<file path="config.mk">
export PLATFORM = asap7
export DESIGN_NAME = assoc_cache
export DESIGN_NICKNAME = d
export VERILOG_FILES = /design/src/rtl/cache_pkg.sv /design/src/rtl/cache_way.sv /design/src/rtl/assoc_cache.sv
export SDC_FILE = /design/constraint.sdc
export NUM_CORES = 2
export LEC_CHECK = 0
export BUFFER_PORTS_ARGS = -buffer_cell BUFx2_ASAP7_75t_R
export CORE_MARGIN = 1.2
export CORE_UTILIZATION = 66
export CORNER = WC
export DETAILED_ROUTE_END_ITERATION = 7
export PLACE_DENSITY = 0.87
export SKIP_CTS_REPAIR_TIMING = 1
export SLEW_MARGIN = 10
export SYNTH_ARGS = -nofsm -noshare
export SYNTH_HDL_FRONTEND = slang
export SYNTH_HIERARCHICAL = 1
export SYNTH_MINIMUM_KEEP_SIZE = 0
export SYNTH_SLANG_ARGS = --single-unit
</file>
<file path="constraint.sdc">
# times in ps, capacitances in fF
create_clock -name clk -period 1670 [get_ports clk]
set_clock_uncertainty 20 [all_clocks]
set_input_delay 83.5 -clock clk [delete_from_list [all_inputs] [get_ports clk]]
set_output_delay 83.5 -clock clk [all_outputs]
set_load 0.5 [all_outputs]
</file>
<file path="src/rtl/cache_pkg.sv">
// cache_pkg: shared definitions for the line-fetch cache family.
//   state_t    - controller states (IDLE, LOOKUP, MISS_REQ, MISS_WAIT, RESP)
//   ADDR_W     - byte address width
//   off_bits / idx_bits / tag_bits / way_bits - field widths from geometry
//   line_base  - clears the in-line offset bits of a byte address
package cache_pkg;

   localparam int unsigned ADDR_W = 32;

   typedef enum logic [2:0] {
      IDLE,
      LOOKUP,
      MISS_REQ,
      MISS_WAIT,
      RESP
   } state_t;

   function automatic int unsigned off_bits(input int unsigned width);
      return $clog2(width / 8);
   endfunction

   function automatic int unsigned idx_bits(input int unsigned depth);
      return $clog2(depth);
   endfunction

   function automatic int unsigned tag_bits(input int unsigned width, input int unsigned depth);
      return ADDR_W - off_bits(width) - idx_bits(depth);
   endfunction

   // A direct-mapped build still needs a 1-bit way number.
   function automatic int unsigned way_bits(input int unsigned ways);
      return (ways > 1) ? $clog2(ways) : 1;
   endfunction

   function automatic logic [ADDR_W-1:0] line_base(input logic [ADDR_W-1:0] addr,
                                                   input int unsigned ob);
      return (addr >> ob) << ob;
   endfunction

endpackage

</file>
<file path="src/rtl/cache_way.sv">
// cache_way: one way of the set-associative cache.
//   clk, reset    - clock, synchronous active-low reset (clears valid bits)
//   inv_all       - clear every valid bit
//   lookup_index  - set to inspect; lookup_tag - tag to compare
//   match         - valid entry at lookup_index holds lookup_tag
//   valid_at      - valid bit at lookup_index
//   rd_line       - line stored at lookup_index
//   wr_en, wr_index, wr_tag, wr_line - install a line and mark it valid
module cache_way
   import cache_pkg::*;
#(
   parameter int unsigned WIDTH = 128,
   parameter int unsigned DEPTH = 4,
   parameter int unsigned TAG_W = 26,
   parameter int unsigned IB    = 2
) (
   input  logic             clk,
   input  logic             reset,
   input  logic             inv_all,
   input  logic [IB-1:0]    lookup_index,
   input  logic [TAG_W-1:0] lookup_tag,
   output logic             match,
   output logic             valid_at,
   output logic [WIDTH-1:0] rd_line,
   input  logic             wr_en,
   input  logic [IB-1:0]    wr_index,
   input  logic [TAG_W-1:0] wr_tag,
   input  logic [WIDTH-1:0] wr_line
);

   logic [DEPTH-1:0] valid;
   logic [TAG_W-1:0] tags  [DEPTH];
   logic [WIDTH-1:0] lines [DEPTH];

   always_ff @(posedge clk) begin
      if (!reset || inv_all) begin
         valid <= '0;
      end else if (wr_en) begin
         valid[wr_index] <= 1'b1;
      end
   end

   always_ff @(posedge clk) begin
      if (wr_en) begin
         tags[wr_index]  <= wr_tag;
         lines[wr_index] <= wr_line;
      end
   end

   always_comb begin
      valid_at = valid[lookup_index];
      match    = valid_at && (tags[lookup_index] == lookup_tag);
      rd_line  = lines[lookup_index];
   end

endmodule

</file>
<file path="src/rtl/assoc_cache.sv">
// assoc_cache: N-way set-associative read-only line cache with miss handling.
//   clk, reset                  - clock, synchronous active-low reset
//   req_valid/req_addr/req_ready - line-read request handshake
//   flush                       - invalidate all lines (honoured in IDLE only)
//   resp_valid/resp_data/resp_hit - one-cycle response pulse with the line
//   mem_req_valid/addr/ready    - line fetch to next level
//   mem_resp_valid/mem_resp_data - fill data
//   hit_count, miss_count       - saturating event counters
module assoc_cache
   import cache_pkg::*;
#(
   parameter int unsigned WIDTH = 128,
   parameter int unsigned DEPTH = 4,
   parameter int unsigned WAYS  = 2
) (
   input  logic              clk,
   input  logic              reset,
   input  logic              req_valid,
   input  logic [31:0]       req_addr,
   output logic              req_ready,
   input  logic              flush,
   output logic              resp_valid,
   output logic [WIDTH-1:0]  resp_data,
   output logic              resp_hit,
   output logic              mem_req_valid,
   output logic [31:0]       mem_req_addr,
   input  logic              mem_req_ready,
   input  logic              mem_resp_valid,
   input  logic [WIDTH-1:0]  mem_resp_data,
   output logic [31:0]       hit_count,
   output logic [31:0]       miss_count
);

   localparam int unsigned OB = off_bits(WIDTH);
   localparam int unsigned IB = idx_bits(DEPTH);
   localparam int unsigned TW = tag_bits(WIDTH, DEPTH);
   localparam int unsigned WB = way_bits(WAYS);

   state_t state, state_next;

   logic [31:0]      addr_q;
   logic [IB-1:0]    idx;
   logic [TW-1:0]    tag;
   logic [WAYS-1:0]  match, valid_at, way_wr;
   logic [WIDTH-1:0] rd_line [WAYS];
   logic [WIDTH-1:0] hit_line;
   logic             hit, all_valid, fill, inv_all, found;
   logic [WB-1:0]    victim;
   logic [WB-1:0]    rr_ptr [DEPTH];
   logic [31:0]      hit_cnt, miss_cnt;

   assign idx        = addr_q[OB+IB-1:OB];
   assign tag        = addr_q[31:OB+IB];
   assign req_ready  = (state == IDLE) && !flush;
   assign inv_all    = (state == IDLE) && flush;
   assign fill       = reset && (state == MISS_WAIT) && mem_resp_valid;
   assign hit_count  = hit_cnt;
   assign miss_count = miss_cnt;

   for (genvar g = 0; g < WAYS; g++) begin : g_way
      assign way_wr[g] = fill && (victim == WB'(g));

      cache_way #(
         .WIDTH (WIDTH),
         .DEPTH (DEPTH),
         .TAG_W (TW),
         .IB    (IB)
      ) u_way (
         .clk          (clk),
         .reset        (reset),
         .inv_all      (inv_all),
         .lookup_index (idx),
         .lookup_tag   (tag),
         .match        (match[g]),
         .valid_at     (valid_at[g]),
         .rd_line      (rd_line[g]),
         .wr_en        (way_wr[g]),
         .wr_index     (idx),
         .wr_tag       (tag),
         .wr_line      (mem_resp_data)
      );
   end

   // At most one way matches, so an OR of the gated lines is the hit line.
   always_comb begin
      hit_line = '0;
      for (int unsigned w = 0; w < WAYS; w++) begin
         if (match[w]) hit_line = hit_line | rd_line[w];
      end
      hit = |match;
   end

   // Lowest invalid way first; round-robin pointer only when the set is full.
   always_comb begin
      all_valid = &valid_at;
      victim    = rr_ptr[idx];
      found     = 1'b0;
      for (int unsigned w = 0; w < WAYS; w++) begin
         if (!found && !valid_at[w]) begin
            victim = WB'(w);
            found  = 1'b1;
         end
      end
   end

   always_ff @(posedge clk) begin
      if (!reset) state <= IDLE;
      else        state <= state_next;
   end

   always_comb begin
      state_next = state;
      unique case (state)
         IDLE:      if (!flush && req_valid) state_next = LOOKUP;
         LOOKUP:    state_next = hit ? RESP : MISS_REQ;
         MISS_REQ:  if (mem_req_valid && mem_req_ready) state_next = MISS_WAIT;
         MISS_WAIT: if (mem_resp_valid) state_next = RESP;
         RESP:      state_next = IDLE;
         default:   state_next = IDLE;
      endcase
   end

   // mem_req_valid rises one cycle into MISS_REQ, and a hit's line is latched
   // in LOOKUP but pulsed on leaving RESP, while a fill pulses on entry to
   // RESP; resp_hit tells RESP which of the two it is finishing.
   always_ff @(posedge clk) begin
      if (!reset) begin
         addr_q        <= '0;
         resp_valid    <= 1'b0;
         resp_hit      <= 1'b0;
         resp_data     <= '0;
         mem_req_valid <= 1'b0;
         mem_req_addr  <= '0;
         hit_cnt       <= '0;
         miss_cnt      <= '0;
         for (int unsigned s = 0; s < DEPTH; s++) rr_ptr[s] <= '0;
      end else begin
         resp_valid <= 1'b0;
         unique case (state)
            IDLE: begin
               if (req_valid && req_ready) addr_q <= line_base(req_addr, OB);
            end
            LOOKUP: begin
               if (hit) begin
                  resp_data <= hit_line;
                  resp_hit  <= 1'b1;
                  if (hit_cnt != '1) hit_cnt <= hit_cnt + 32'd1;
               end else begin
                  resp_hit     <= 1'b0;
                  mem_req_addr <= addr_q;
                  if (miss_cnt != '1) miss_cnt <= miss_cnt + 32'd1;
               end
            end
            MISS_REQ: begin
               if (!mem_req_valid)    mem_req_valid <= 1'b1;
               else if (mem_req_ready) mem_req_valid <= 1'b0;
            end
            MISS_WAIT: begin
               if (mem_resp_valid) begin
                  resp_data  <= mem_resp_data;
                  resp_hit   <= 1'b0;
                  resp_valid <= 1'b1;
                  if (all_valid && WAYS > 1) rr_ptr[idx] <= rr_ptr[idx] + 1'b1;
               end
            end
            RESP: begin
               resp_valid <= resp_hit;
            end
            default: ;
         endcase
      end
   end

endmodule

</file>
==> impl_metrics.tcl <==
set metrics [dict create \
    status "finished, final reports clean" \
    final-max-slew-violation-count 0 \
    final_hold_viol_count 0 \
    post_drt_via_cell_ratio 8.24 \
    clkPwrFrac_pct 32.5 \
    path_buf_inv 6 \
    reg2reg_depth 15 \
    p_comb_share_pct 18.5 \
    cp.arrival_ps 1528 \
    setup.worst_path.class "flop to flop" \
    rr_endpoint "resp_data[100]$_SDFFE_PN0P_" \
    ant_nets 0 \
    holdPathEnd "g_way[0].u_way/lines[0][12]$_DFFE_PP_" \
    start_util_pct 66.5 \
    synthDistinctLibCells 46 \
    cts-root-buf "BUFx8" \
    hp-class "primary input to flop" \
    first_global_vias 62446 \
    reg2reg_from "addr_q[5]$_SDFFE_PN0P_" \
    synth-simple-area-share_pct 20.3 \
    routed-wl-m4_um 2990 \
    synth_common_cells "AO21x1 (1,723), DFFHQNx1 (1,500), NOR2x1 (954), BUFx2 (797), INVx1 (596)" \
    insertedDiodeCount 0 \
    cts_buffers 81 \
    ys_seq_area_share_pct 43.3 \
    ys_async_sr_fraction_pct 0 \
    synth_most_common_cell "AO21x1" \
    fmax_mhz 708 \
    cts.sinks 1500 \
    seqPwrFrac_pct 49.0 \
    fin_nets 8396 \
    tritoncts "done" \
    synth-main-ff-cell "DFFHQNx1" \
    slew_headroom_pct 3.83 \
    min_path_cells 4 \
    worstHoldStart "mem_resp_data[12]" \
    wl_m2_um 7390 \
    cpMostUsedCell "BUFx5" \
    power_mw 1.93 \
    start_kind "flop" \
    final_cells 8655 \
    synth_top_area_cell "DFFHQNx1" \
    num_rows 144 \
    synth_comb_area_leader "compound AO/OA/AOI/OAI gates" \
    die_w_um 41.5 \
    die_height_um 41.5 \
    rsz0062_at_grt "no" \
    p_leak_nw 14300 \
    drt-initial-drc-count 1826 \
    path_clk_slew_ps 26 \
    die-area_um2 1720 \
    layout_setup_ws_ps 258 \
    coreArea_um2 1520 \
    powerDensity_nw_per_um2 1800 \
    crit_slowest_cell "BUFx5" \
    p_int_mw 1.44 \
    cp.required_ps 1786 \
    grtUsageTotal_pct 14.6 \
    synth_compound_area_share_pct 26.7 \
    finalSetupTns_ps 0 \
    switchingPower_mw 0.476 \
    numPortBuffers 385 \
    pre_cts_slack_ps 275 \
    syn_inst 8003 \
    end_kind "flop" \
    grt_pass1_wl_um 32900 \
    setup_violations 0 \
    m3_length_um 11600 \
    htreeDepth 3 \
    max_stage_delay_ps 149 \
    ys_seq_elements 1500 \
    synth_top_area_share_pct 43.3 \
    ctsLongestPathBuffers 3 \
    io_pins 394 \
    synth_area_leaders "DFFHQNx1 (43%), AO21x1 (15%), NOR2x1 (8.3%)" \
    layout-drive-gt1-share_pct 30.1 \
    gp_congestion 0.564 \
    synth_xor_area_share_pct 0.879 \
    grt_overflow_total 0 \
    synth-adder-area-share_pct 0 \
    fin_crit_ps 1412 \
    first_pass_iters 4 \
    fin_crit_sh_pct 84.6 \
    tightest_slew_ps 308 \
    swShare_pct 24.7 \
    syn_area_um2 1010 \
    drcViolationCount 0 \
    via_count 71335 \
    path_cells "INVx4 -> BUFx6f -> BUFx5 -> NAND2x1 -> OA211x2 -> AO21x1 -> OA21x2 -> AND3x1 -> AND5x2 -> OR5x1 -> BUFx5 -> NAND2x1 -> INVx4 -> BUFx5 -> OA211x2" \
    yosys_warnings 34 \
    grt_start_max_net_pins 97 \
    dp_cells 8030 \
    post-dp-hpwl_um 12400 \
    ir_drop_v 0.000897 \
    routed_wl_um 22600 \
    r2r_slack_ps 258 \
    wire_per_inst_um 2.61 \
    avgSynthCellArea_um2 0.126 \
    drv_cap 0 \
    crit_path_max_fanout 82 \
    path_delay_family "buffers and inverters" \
    clk_latency_ps 158 \
    area_delta_synth_final_pct 5.85 \
    hold-worst-slack_ps 15.4 \
]
## cells in the final DEF (no fill, tap or decap), types with 13 or more instances in the layout
master	instances
XNOR2x2	44
OR5x1	13
NOR2x1	954
BUFx16f	78
BUFx5	52
BUFx4f	13
DFFHQNx1	1500
BUFx6f	16
AO221x1	128
OAI21x1	292
OR2x2	406
INVx1	592
NAND2x1	373
OR4x1	30
AO21x1	1723
OR3x1	67
OA21x2	34
AND2x2	374
OA211x2	501
AND3x1	58
BUFx2	898
## power groups by stage
stage / sequential (mW) / combinational (mW) / clock, mW
floorplan: 0.971 / 0.291 / 0
finish: 0.945 / 0.356 / 0.627
CTS: 0.945 / 0.334 / 0.626
global placement: 0.973 / 0.329 / 0
detailed placement: 0.973 / 0.332 / 0
global route: 0.946 / 0.370 / 0.650
## worst max path at each step
stage / start / end / slack [ps] / depth (start not counted)
after floorplan: addr_q[5]$_SDFFE_PN0P_ / hit_count[21]$_SDFFE_PN0P_ / 669 / 16
after global placement: addr_q[5]$_SDFFE_PN0P_ / resp_data[101]$_SDFFE_PN0P_ / 296 / 14
after detailed placement: addr_q[5]$_SDFFE_PN0P_ / resp_data[97]$_SDFFE_PN0P_ / 275 / 14
after CTS: addr_q[5]$_SDFFE_PN0P_ / resp_data[92]$_SDFFE_PN0P_ / 272 / 14
after global routing: addr_q[5]$_SDFFE_PN0P_ / resp_data[100]$_SDFFE_PN0P_ / 218 / 14
final: addr_q[5]$_SDFFE_PN0P_ / resp_data[100]$_SDFFE_PN0P_ / 258 / 15
## per-stage QoR
stage          area, um2  util [%]
2_1_floorplan       1010         -
3_3_place_gp         998      65.7
3_5_place_dp         998      65.7
4_1_cts             1030      68.1
5_1_grt             1070      70.4
6_report            1070      70.4
## cells by family (layout without fill, tap and decap cells)
kind of cell,count (synthesis),in the layout
compound gates,2711,2711
simple gates,2315,2315
flops,1500,1500
buf+inv,1421,1709
xor+xnor,55,55
other cells,1,4
## per-layer routing
layer	track usage [%]	part of all wire, %
M2	33.4	33
M3	31.5	51
M4	2.70	13
M5	3.07	2.7
M6	0	0
M7	0	0
## layout make-up
type,instances,area (um2)
inverter,599,26.7
fill,6948,449
timing repair buffer,963,74.3
tie,4,0.175
sequential,1500,437
clock buffer,129,33.9
multi-input combinational,5081,484
tap,361,10.5
clock inverter,18,1.91
## worst reg2reg max path, stage delays in order, from the launching register on
cell	delay, ps
DFFHQNx1	109
INVx4	98
BUFx6f	118
BUFx5	157
NAND2x1	35
OA211x2	62
AO21x1	51
OA21x2	36
AND3x1	26
AND5x2	96
OR5x1	89
BUFx5	70
NAND2x1	121
INVx4	73
BUFx5	86
OA211x2	146
## flip-flops by register name, summed over array words and instances (netlist names), named ones only
| register | count |
|---|---|
| state | 3 |
| resp_valid | 1 |
| miss_count | 32 |
| addr_q | 28 |
| g_way.u_way/lines | 1024 |
| mem_req_addr | 28 |
| resp_hit | 1 |
| resp_data | 128 |
| g_way.u_way/tags | 208 |
| hit_count | 32 |
| rr_ptr | 4 |
| g_way.u_way/valid | 8 |
| mem_req_valid | 1 |
Note: power is estimated with default switching activity, not from simulation.
